<file path="src/rtl/inst_seq_mem.sv">
// Instruction sequencer: loads a program into a small memory while idle,
// then replays it (optionally several passes) with stall support.
module inst_seq_mem #(
    parameter int INST_WIDTH = 64,
    parameter int DEPTH      = 16,
    parameter int LOOP_W     = 8
) (
    input  logic                    clk,
    input  logic                    rst,
    input  logic                    valid,
    input  logic [INST_WIDTH-1:0]   inst_in,
    input  logic                    clear,
    input  logic                    start,
    input  logic [LOOP_W-1:0]       loop_cnt,
    input  logic                    stall,
    output logic [INST_WIDTH-1:0]   inst_out,
    output logic                    inst_valid,
    output logic                    last,
    output logic                    done,
    output logic                    busy,
    output logic [$clog2(DEPTH):0]  prog_len,
    output logic                    overflow
);

    localparam int AW = $clog2(DEPTH);
    localparam logic [AW:0] FULL_LEN = (AW+1)'(DEPTH);

    typedef enum logic {IDLE, RUN} state_t;

    state_t                r_state;
    logic [AW:0]           r_progLen;
    logic                  r_overflow;
    logic [AW-1:0]         r_rdPtr;
    logic [LOOP_W-1:0]     r_pass;
    logic [LOOP_W-1:0]     r_loopCnt;
    logic [INST_WIDTH-1:0] r_instOut;
    logic                  r_instValid;
    logic                  r_last;
    logic                  r_done;
    logic [INST_WIDTH-1:0] r_mem [DEPTH];

    state_t                w_stateNext;
    logic [AW:0]           w_progLenNext;
    logic                  w_overflowNext;
    logic [AW-1:0]         w_rdPtrNext;
    logic [LOOP_W-1:0]     w_passNext;
    logic [LOOP_W-1:0]     w_loopCntNext;
    logic [INST_WIDTH-1:0] w_instOutNext;
    logic                  w_instValidNext;
    logic                  w_lastNext;
    logic                  w_doneNext;
    logic                  w_memWe;
    logic                  w_lastSlot;

    assign w_lastSlot = ({1'b0, r_rdPtr} + (AW+1)'(1)) == r_progLen;

    // done trails the final issue by one cycle, so it simply follows last
    always_comb begin
        w_stateNext     = r_state;
        w_progLenNext   = r_progLen;
        w_overflowNext  = r_overflow;
        w_rdPtrNext     = r_rdPtr;
        w_passNext      = r_pass;
        w_loopCntNext   = r_loopCnt;
        w_instOutNext   = r_instOut;
        w_instValidNext = 1'b0;
        w_lastNext      = 1'b0;
        w_doneNext      = r_last;
        w_memWe         = 1'b0;
        case (r_state)
            IDLE: begin
                if (clear) begin
                    w_progLenNext  = '0;
                    w_overflowNext = 1'b0;
                end else if (start) begin
                    if (r_progLen != '0) begin
                        w_loopCntNext = loop_cnt;
                        w_rdPtrNext   = '0;
                        w_passNext    = '0;
                        w_stateNext   = RUN;
                    end else begin
                        w_doneNext = 1'b1;
                    end
                end else if (valid) begin
                    if (r_progLen == FULL_LEN) begin
                        w_overflowNext = 1'b1;
                    end else begin
                        w_memWe       = 1'b1;
                        w_progLenNext = r_progLen + (AW+1)'(1);
                    end
                end
            end
            RUN: begin
                if (!stall) begin
                    w_instOutNext   = r_mem[r_rdPtr];
                    w_instValidNext = 1'b1;
                    if (w_lastSlot) begin
                        w_rdPtrNext = '0;
                        if (r_pass == r_loopCnt) begin
                            w_lastNext  = 1'b1;
                            w_stateNext = IDLE;
                        end else begin
                            w_passNext = r_pass + LOOP_W'(1);
                        end
                    end else begin
                        w_rdPtrNext = r_rdPtr + AW'(1);
                    end
                end
            end
            default: w_stateNext = IDLE;
        endcase
    end

    always_ff @(posedge clk) begin
        if (!rst) begin
            r_state     <= IDLE;
            r_progLen   <= '0;
            r_overflow  <= 1'b0;
            r_rdPtr     <= '0;
            r_pass      <= '0;
            r_loopCnt   <= '0;
            r_instOut   <= '0;
            r_instValid <= 1'b0;
            r_last      <= 1'b0;
            r_done      <= 1'b0;
        end else begin
            r_state     <= w_stateNext;
            r_progLen   <= w_progLenNext;
            r_overflow  <= w_overflowNext;
            r_rdPtr     <= w_rdPtrNext;
            r_pass      <= w_passNext;
            r_loopCnt   <= w_loopCntNext;
            r_instOut   <= w_instOutNext;
            r_instValid <= w_instValidNext;
            r_last      <= w_lastNext;
            r_done      <= w_doneNext;
        end
    end

    // Program storage carries no reset; a cleared program is just a zero length
    always_ff @(posedge clk) begin
        if (rst && w_memWe) begin
            r_mem[r_progLen[AW-1:0]] <= inst_in;
        end
    end

    assign inst_out   = r_instOut;
    assign inst_valid = r_instValid;
    assign last       = r_last;
    assign done       = r_done;
    assign busy       = (r_state == RUN);
    assign prog_len   = r_progLen;
    assign overflow   = r_overflow;

endmodule

</file>
<file path="config.mk">
export PLATFORM = ihp-sg13g2
export DESIGN_NAME = inst_seq_mem
export DESIGN_NICKNAME = d
export VERILOG_FILES = /design/src/rtl/inst_seq_mem.sv
export SDC_FILE = /design/constraint.sdc
export NUM_CORES = 1
export LEC_CHECK = 0
export BUFFER_PORTS_ARGS = -buffer_cell sg13g2_buf_2
export CORE_MARGIN = 20
export CORE_UTILIZATION = 45
export CTS_CLUSTER_SIZE = 6
export DETAILED_ROUTE_END_ITERATION = 6
export PLACE_DENSITY_LB_ADDON = 0.1
export SYNTH_ARGS = -nofsm -noshare
export SYNTH_HDL_FRONTEND = slang
export SYNTH_SLANG_ARGS = --single-unit
</file>
<file path="constraint.sdc">
create_clock -name clk -period 1.6 [get_ports clk]
set_input_delay 0.16 -clock clk [delete_from_list [all_inputs] [get_ports clk]]
set_output_delay 0.16 -clock clk [all_outputs]
set_load 0.01 [all_outputs]
</file>
[After elaboration in Yosys (flattened, before gate mapping)]
Memory sizes are Yosys's and may differ from the RTL's. A register that Yosys moved wholly into a read port is not among the register bits.
Cells that the tools add are included.
Storage, ports and cells
  word-level logic and storage cells: 84
  memories: 1
  register bits: 30
  bits of input ports: 78
  memory bits (writable): 1024
Memory list
  r_mem: words 16, width 64, read ports 1, clocked after Yosys merged registers in 1, wr ports 1, line 40  | logic [INST_WIDTH-1:0] r_mem [DEPTH];
Operators by class
  mux-type cells: 41
  bitwise gates (word level): 5
  add/sub/neg operators: 4
  reductions and logical operators: 13
  equality and inequality tests: 11
Operators by type and width (count)
  $mux W8: 6
  $mux W1: 23
  $mux W4: 5
  $mux W5: 4
  $pmux W8 S2: 1
  $reduce_and A4 Y1: 4
  $ne A2 B2 Y1 const B: 7
  $add A8 B1 Y8 const B: 1
  $eq A8 B8 Y1: 1
  $pmux W4 S2: 1
  $reduce_and A6 Y1: 1
  $add A4 B1 Y5 const B: 1
  $add A5 B1 Y5 const B: 1
  $eq A5 B5 Y1: 1
  $eq A5 B5 Y1 const B: 1
  $not A1 Y1: 5
  $reduce_bool A5 Y1: 1
  $add A4 B1 Y4 const B: 1
  $reduce_and A2 Y1: 2
  $reduce_bool A2 Y1: 2
  $reduce_or A4 Y1: 1
  $ne A2 B1 Y1 const B: 1
  $pmux W1 S2: 1
  $logic_and A1 B1 Y1: 1
  $logic_not A1 Y1: 1

[Depth between registers and ports, before layout]
Gate-level depths: netlist (run 1).
  depth after elaboration: 9
  depth in mapped cells: 11

[Worst setup path after synthesis (run 1)]
No wires, ideal clock.
  path kind: reg2reg
  start point: register r_rdPtr[0]
  end point: register r_instOut[29] (netlist: inst_out[29]) (read register of r_mem)
  data arrival time: 1.292 ns
  setup time: 0.119 ns
  required time: 1.481 ns
  cell stages (with the launch flop): 8
  clock period less this slack: 1.410 ns
  path slack: 0.190 ns
  path through: dfrbpq_1 > buf_4 > buf_2 > buf_1 > mux4_1 > mux4_1 > a22oi_1 > inv_1
RTL lines
  start: declaration: line 33  | logic [AW-1:0] r_rdPtr;
  start signal: assignment: line 130  | r_rdPtr <= w_rdPtrNext;
  end: declaration: line 36  | logic [INST_WIDTH-1:0] r_instOut;

[Worst setup path after layout (run 1)]
  start point: input port valid
  end point: memory r_mem[8][6]
On the way
  word-level cells in the longest chain between the ends: 7
Ends and longest elaborated chain
  start: declaration: line 10  | input logic valid,
  $mux W1: line 84  | end else if (valid) begin
  $mux W1: line 75  | end else if (start) begin
  $mux W1: line 72  | if (clear) begin
  $mux W1: line 70  | case (r_state)
  $logic_and A1 B1 Y1: line 142  | if (rst && w_memWe) begin
  $mux W1: line 142
  $mux W1 (not written as such): line 143  | r_mem[r_progLen[AW-1:0]] <= inst_in;
  end: declaration: line 40
No other way between the ends.

==> results of run 1 <==
## final cells by class
cell class	instances	area, um2	share of cell area, %
Tie cell	1118	8110	6.90
Multi-Input combinational cell	1588	33300	28.3
Timing Repair Buffer	794	10000	8.52
Sequential cell	1118	54800	46.6
Clock inverter	1	10.9	0.00926
Inverter	75	415	0.353
Antenna cell	1	5.44	0.00463
Clock buffer	241	10900	9.30
## worst paths after layout
kind	end	slack [ps]	start	depth (start not counted)
hold reg to reg	inst_out[29]$_SDFFE_PN0P_	300	inst_out[29]$_SDFFE_PN0P_	2
setup reg to reg	r_mem[6][47]$_DFFE_PP_	80	prog_len[2]$_SDFFE_PN0P_	8
setup / recovery	r_mem[8][6]$_DFFE_PP_	50	valid	10
hold / removal	overflow$_SDFFE_PN0P_	100	start	5
## logic make-up after synthesis
kind of cell	count (synthesis)	synth area share (%)
other cells	1	0.00785
compound gates	107	1.22
simple gates	122	1.23
flops	1118	59.2
mux	1347	33.3
xor+xnor	12	0.188
buf+inv	448	4.80
## metrics by stage
stage	instance area (um2)	setup TNS, ps	instances
6_report	118000	0	4936
3_3_place_gp	105000	-27220	4607
4_1_cts	117000	0	4924
3_5_place_dp	105000	-24490	4607
5_1_grt	118000	-2.41	4935
2_1_floorplan	101000	0	4272
## sequential cells by signal, summed over array words and instances (netlist names)
register	cells
busy	1
done	1
inst_out	64
inst_valid	1
last	1
overflow	1
prog_len	5
r_loopCnt	8
r_mem	1024
r_pass	8
r_rdPtr	4
## cells in the final DEF, fill, tap and decap left out, drive strengths merged, types with 9 or more instances in the layout
cell type,instances
mux4,320
tiehi,1118
dlygate4sd3,71
mux2,1027
nand3,13
o21ai,13
dfrbpq,1118
buf,964
xor2,9
inv,76
nor2,19
a21oi,20
nand2,32
nand4,9
a22oi,67
## per-layer routing
| metal | global-route usage, % | part of all wire [%] | vias up |
|---|---|---|---|
| Metal5 | 0 | 0.0081 | - |
| Metal4 | 0.0902 | 0.65 | 2 |
| Metal2 | 20.6 | 51 | 12900 |
| Metal3 | 16.0 | 48 | 158 |
| Metal1 | - | - | 15300 |
## report_power, final
| part | switching [mW] | internal (mW) |
|---|---|---|
| registers | 0.215 | 38.7 |
| logic | 1.12 | 1.33 |
| clock network | 9.62 | 21.9 |
| total | 11.0 | 61.9 |
## critical path: stages
cell	delay (ps)
dlygate4sd3_1	350
buf_2	100
nand2b_2	80
nor3_2	130
nor2b_2	160
nor2b_2	170
nand4_1	190
buf_4	180
buf_2	170
mux2_1	160
## timing repair
action / in CTS / in global routing
endpoints found under the hold margin: 254 / 0
hold buffers: 71 / 0
resized for setup: 4 / 17
endpoints found under the setup margin: 73 / 274
pin swaps: 1 / 8
setup buffers: 4 / 11
==> impl_metrics.yaml, run 1 <==
detailed_routing:
  first_pass_iters: 4
  drt-vias-per-instance: 5.75
  num_vias: 28400
  wl_metal3_um: 82500
  drc: 0
  wl_metal2_um: 88600
  postRouteAntennaNets: 0
  wl_per_cell_um: 34.9
  routed_wl_um: 172000
  initialDrtViolationCount: 1011
  wl_metal4_um: 1130
clocking:
  clkSlewWorstSetupHoldPaths_ps: 20
  h-tree-depth: 5
  clk_latency_ps: 430
  cts_tree: "built"
  clock-sinks: 1118
  numCtsBuffers: 236
  cts_buffer_depth: 4
  root_buffer: "buf_16"
synth:
  yosys-top-cells-count: "dfrbpq_1 (1118), mux2_1 (1027), mux4_1 (320), buf_1 (211), inv_1 (72)"
  syn_inst: 3155
  synth.most_common_cell: "dfrbpq_1"
  synthFlopType: "dfrbpq_1"
  synth-seq-cells: 1118
  yosysWarnings: 1
  syn_area_um2: 92500
  synth_top_area_share_pct: 59.2
  synth.avg_cell_area_um2: 29.3
  yosysUniqueCellTypes: 37
  synthTopCellsByArea: "dfrbpq_1 (59%), mux2_1 (20%), mux4_1 (13%)"
  seq_area_frac_synth_pct: 59.2
  synth.largest_area_cell: "dfrbpq_1"
worst_hold_path:
  hold_class: "in -> reg"
floorplanning:
  dieArea_um2: 243000
  start_util_pct: 45.4
  pin_count: 152
  rows: 119
  die_h_um: 493
  fp.dieW_um: 493
  tapCellCount: 0
  core_area_um2: 204000
global_routing:
  grt_pass1_vias: 32200
  grt_max_degree: 17
  antenna_found_initial: 2
  track_usage_pct: 9.08
  grt_pass1_wl_um: 255000
  grt_overflow: 0
setup_path:
  critPathLaunchType: "primary input"
  cp-end-kind: "flip-flop"
  cp.required_ps: 1900
  worstPathMaxFanout: 8
  critPathArrivalTime_ps: 1850
  crit_type: "in -> reg"
layout:
  syn_to_final_growth_pct: 27.1
  drive_gt1_share_pct: 14.5
  post-route-util_pct: 57.7
  nFillCells: 9727
  nNetsFinal: 5009
placement:
  dp_hpwl_um: 128000
  gp_congestion: 0.476
  io_buffers: 151
  pre_cts_ws_ps: -185
sta:
  hold_slack_ps: 103
  slew_headroom_pct: 87.3
  fin_ws_ps: 49.9
  fmax_mhz: 645
  drv_fanout: 2
  finalHoldViolations: 0
  fin_crit_ps: 1550
  maxSlewViolCount: 0
  fin_crit_sh_pct: 96.9
  timing.clock.skew_ps: 13.7
  setup_violations: 0
  worstMarginPinSlew_ps: 317
power:
  power.density_nw_per_um2: 620
  power.leakage_nw: 6350
  ir_worst_vdd_mv: 7.25
  finalPower_mw: 72.9
outcome:
  violations: "max-fanout violations"
  status: "finished with violations"
job:
  maxCapViolCount: 0
Power figures use the tool's default switching activity.
==> inputs of run 2 (changes only) <==
- PLACE_DENSITY_LB_ADDON: 0.1 -> unset
==> run 2 against run 1 <==
  * The flow still finishes with violations (max-fanout violations)
  * Worst hold slack improved by 9.2 ps
  * Non-clock buffer count down 34
  * Global-route usage down 0.099 points
==> impl_metrics.yaml, run 2 (synthesis results as in run 1) <==
detailed_routing:
  wl_per_cell_um: 34.8
  routed_wl_um: 171000
  postRouteAntennaNets: 0
  initialDrtViolationCount: 1013
  drt-vias-per-instance: 5.79
  drc: 0
  first_pass_iters: 4
  num_vias: 28400
placement:
  gp_congestion: 0.477
  io_buffers: 151
  dp_hpwl_um: 126000
  postPlaceCellArea_um2: 105000
layout:
  drive_gt1_share_pct: 14.4
  final_common_cell: "tiehi"
  syn_to_final_growth_pct: 27.0
  nNetsFinal: 4975
  most-common-layout-cells: "tiehi (1118), dfrbpq_1 (1116), mux2_1 (1027), mux4_1 (320), buf_16 (262)"
  post-route-util_pct: 57.6
  largest_reg_flops: 1024
  final_cell_area_um2: 117000
sta:
  finalHoldViolations: 0
  slew_headroom_pct: 85.2
  grt_setup_unrepaired: "false"
  drv_fanout: 2
  tns_ps: 0
  worstMarginPinSlew_ps: 370
  setup_violations: 0
  maxSlewViolCount: 0
  fmax_mhz: 629
  fin_crit_sh_pct: 99.3
  timing.clock.skew_ps: 11.4
  fin_crit_ps: 1590
global_routing:
  grt_pass1_vias: 32000
  grt_overflow: 0
  track_usage_pct: 8.98
  grt_pass1_wl_um: 253000
  grt_max_degree: 17
  antenna_found_initial: 0
floorplanning:
  start_util_pct: 45.4
  pin_count: 152
  rows: 119
  tapCellCount: 0
  die_h_um: 493
  fp.dieW_um: 493
  core_area_um2: 204000
  dieArea_um2: 243000
clocking:
  cts_buffer_depth: 4
  h-tree-depth: 5
  cts_tree: "built"
  numCtsBuffers: 236
  root_buffer: "buf_16"
  clkSlewWorstSetupHoldPaths_ps: 20
  clk_latency_ps: 420
  clock-sinks: 1118
setup_path:
  r2r-end: "r_mem[12][45]$_DFFE_PP_"
  cp.required_ps: 1900
  worstPathMaxFanout: 6
  crit_start: "valid"
  critPathLaunchType: "primary input"
  cp-end-kind: "flip-flop"
  reg2reg_from: "busy$_SDFF_PN0_"
  regToRegSetupSlack_ps: 100
  critPathArrivalTime_ps: 1880
  reg2regPathDepth: 8
  crit_type: "in -> reg"
worst_hold_path:
  hold_start: "clear"
  holdPathStages: 4
  hold_class: "in -> reg"
  min_delay_worst_endpoint: "prog_len[1]$_SDFFE_PN0P_"
job:
  maxCapViolCount: 0
outcome:
  violations: "max-fanout violations"
  status: "finished with violations"
power:
  ir_worst_vdd_mv: 15.7
  power.density_nw_per_um2: 620
  power.leakage_nw: 6380
run 2: cell count changes in the layout (fill, tap and decap cells not counted), sizes merged:
cell,change
dlygate4sd3,-2
buf,-32
run 2: per-layer routing:
layer / vias up / routed length (um) / global-route usage [%]
Metal5: - / 41 / 0
Metal4: 4 / 992 / 0.0170
Metal3: 157 / 77800 / 15.1
Metal2: 13000 / 91800 / 21.3
Metal1: 15200 / - / -
run 2: power breakdown:
part	internal, mW	total (mW)	switching (mW)
sequential	38.7	39.0	0.215
clock	21.9	31.4	9.55
combinational	1.31	2.47	1.15
run 2: worst max path at each step:
stage | endpoint | slack [ps] | depth (start not counted)
6_report | r_mem[12][45]$_DFFE_PP_ | 10 | 11
3_3_place_gp | r_mem[12][40]$_DFFE_PP_ | -100 | 10
2_1_floorplan | inst_out[29]$_SDFFE_PN0P_ | 190 | 7
5_1_grt | r_pass[6]$_SDFFE_PN0P_ | 2 | 8
3_5_place_dp | r_mem[12][45]$_DFFE_PP_ | -80 | 10
4_1_cts | inst_out[17]$_SDFFE_PN0P_ | 1 | 7
run 2: through the flow:
stage	setup WS (ps)	instances	hold WS, ps	power, mW
after CTS	1.04	4898	9.82	73.0
after floorplan	190	4272	264	40.9
after detailed placement	-80.7	4587	297	41.6
final	10.8	4902	112	72.8
after global placement	-102	4587	297	41.5
after global routing	2.04	4901	21.4	74.4
run 2: final cells by class:
class,count,area (um2)
Fill cell,9654,86400
Sequential cell,1118,54800
Multi-Input combinational cell,1588,33300
Clock buffer,241,10900
Timing Repair Buffer,760,9900
Tie cell,1118,8110
Inverter,75,414
Clock inverter,1,10.9
Antenna cell,1,5.44
run 2: timing repair:
| item | CTS | global route |
|---|---|---|
| hold buffers | 69 | 0 |
| setup buffers | 0 | 3 |
| gates resized for setup | 0 | 9 |
| endpoints found under the hold margin | 245 | 0 |
| setup endpoints to repair | 0 | 98 |
run 2: critical path, stage by stage:
cell and delay [ps]:
dlygate4sd3_1 390, buf_2 100, nand2b_2 50, nor3_2 150, nor2b_2 170, nor2b_2 160
nand4_1 200, buf_4 150, buf_4 110, buf_4 100, mux2_1 130
==> inputs of run 3 (changes only) <==
- CORE_UTILIZATION: 45 -> 40
- REMOVE_ABC_BUFFERS: unset -> 1
==> run 3 against run 2 <==
  * The flow still finishes with violations (max-fanout violations)
  * Register-to-register slack is essentially flat
  * Clock skew about the same
  * Combinational power is 2% lower
  * Cell count is 0.35% higher
  * Die area grew 11%
  * Sequential share of layout area decreased by 0.073 points
  * Sequential power hardly changed
  * Worst hold slack barely moved
  * Utilization decreased by 6.2 points
  * Flip-flop and latch count is the same
  * Critical path depth decreased by 2
  * Highest routed layer is now Metal4
==> impl_metrics.yaml, run 3 (synthesis results as in run 1) <==
placement:
  dp_hpwl_um: 127000
  pre_cts_ws_ps: -319
  io_buffers: 151
  gp_congestion: 0.485
  place_inst: 4599
clocking:
  cts_tree: "built"
  h-tree-depth: 5
  clkSlewWorstSetupHoldPaths_ps: 20
  clk_latency_ps: 420
  numCtsBuffers: 236
  cts_buffer_depth: 4
  clock-sinks: 1118
  root_buffer: "buf_16"
layout:
  post-route-util_pct: 51.4
  drive_gt1_share_pct: 14.8
  nFillCells: 11600
  syn_to_final_growth_pct: 27.2
  nNetsFinal: 4993
  most-common-layout-cells: "tiehi (1118), dfrbpq_1 (1117), mux2_1 (1027), mux4_1 (320), buf_16 (257)"
  stdcell_count: 4919
  final_common_cell: "tiehi"
  num_antenna_cells: 0
  largest_reg_flops: 1024
global_routing:
  grt_util_metal4_pct: 0
  use_metal2_pct: 18.2
  grt_pass1_vias: 32500
  grt_max_degree: 17
  antenna_found_initial: 0
  grt_overflow: 0
  grt_pass1_wl_um: 257000
  gr-usage-metal3_pct: 14.6
  grt_most_used_layer: "Metal2"
  track_usage_pct: 8.12
sta:
  fin_ws_ps: 89.5
  timing.clock.skew_ps: 11.8
  grt_setup_unrepaired: "true"
  fmax_mhz: 662
  tns_ps: 0
  fin_crit_ps: 1510
  finalHoldViolations: 0
  fin_crit_sh_pct: 94.4
  hold_slack_ps: 111
  slew_headroom_pct: 86.9
  maxSlewViolCount: 0
  worstMarginPinSlew_ps: 327
  setup_violations: 0
  drv_fanout: 1
floorplanning:
  tapCellCount: 0
  dieArea_um2: 271000
  rows: 126
  fp.dieW_um: 521
  core_area_um2: 229000
  start_util_pct: 40.4
  die_h_um: 521
  pin_count: 152
detailed_routing:
  num_vias: 28500
  first_pass_iters: 4
  drt-vias-per-instance: 5.79
  initialDrtViolationCount: 906
  wl_per_cell_um: 34.9
  routed_wl_um: 172000
  drc: 0
  postRouteAntennaNets: 0
setup_path:
  worst_path_dominant_cell_family: "buffers and inverters"
  crit_type: "in -> reg"
  crit_path_max_incr_delay_ps: 360
  worstPathMaxFanout: 8
  cp.required_ps: 1900
  critical_path.cell_chain: "dlygate4sd3_1, buf_2, nor3_2, nor2b_2, buf_1, nand3_1, buf_8, buf_4, mux2_1"
  cp-end-kind: "flip-flop"
  critPathLaunchType: "primary input"
  critPathArrivalTime_ps: 1810
  critPathSlowestCell: "dlygate4sd3_1"
  crit_buf_inv: 5
power:
  power.leakage_nw: 7920
  power.density_nw_per_um2: 619
  ir_worst_vdd_mv: 18.5
job:
  maxCapViolCount: 0
worst_hold_path:
  hold_class: "in -> reg"
outcome:
  status: "finished with violations"
  violations: "max-fanout violations"
## run 3: changes by cell type in the layout (fill, tap and decap cells not counted), sizes merged
cell	previous run	this run
dlygate4sd3	69	70
buf	932	949
antennanp	1	0
## run 3: stage by stage
step / power (mW) / area (um2)
after floorplan: 40.9 / 96600
after global placement: 41.5 / 105000
after detailed placement: 41.5 / 105000
after CTS: 73.0 / 117000
after global routing: 74.4 / 118000
final: 72.8 / 118000
## run 3: worst register-to-register path: stages (launching register included)
cell and delay [ps]:
dfrbpq_2 250, buf_16 100, buf_4 150, buf_8 130, buf_1 230, mux4_1 210
mux4_1 200, a22oi_1 90, inv_1 40
## run 3: layout make-up
class | instances | area, um2 | area share [%]
tie cells | 1118 | 8110 | 6.90
inverters | 75 | 414 | 0.352
repair buffers | 778 | 10100 | 8.55
clock buffers | 241 | 10900 | 9.30
clock inverters | 1 | 10.9 | 0.00926
multi-input cells | 1588 | 33300 | 28.3
flip-flops and latches | 1118 | 54800 | 46.6
## run 3: per-layer routing
metal   vias up  wire length, um
Metal1    15300                -
Metal2    13100            87100
Metal3      126            83900
Metal4        0              766
Metal5        -                0
## run 3: final timing paths
kind / startpoint / endpoint / slack [ps] / cells past startpoint
min reg2reg: last$_SDFF_PP0_ / done$_SDFF_PN0_ / 300 / 2
max reg2reg: r_rdPtr[1]$_SDFFE_PN0P_ / inst_out[22]$_SDFFE_PN0P_ / 100 / 8
max: clear / r_mem[6][30]$_DFFE_PP_ / 90 / 9
min: rst / prog_len[3]$_SDFFE_PN0P_ / 110 / 4
## run 3: power breakdown
part	switching, mW	total (mW)	internal [mW]
clock	9.56	31.4	21.9
combinational	1.10	2.43	1.32
sequential	0.218	39.0	38.7
## run 3: repair_timing
| item | 4_1_cts | 5_1_grt |
|---|---|---|
| hold buffers | 70 | 0 |
| setup buffers | 2 | 6 |
| pin swaps | 1 | 4 |
| endpoints found under the hold margin | 225 | 0 |
| gates resized for setup | 7 | 18 |
| endpoints found under the setup margin | 91 | 232 |
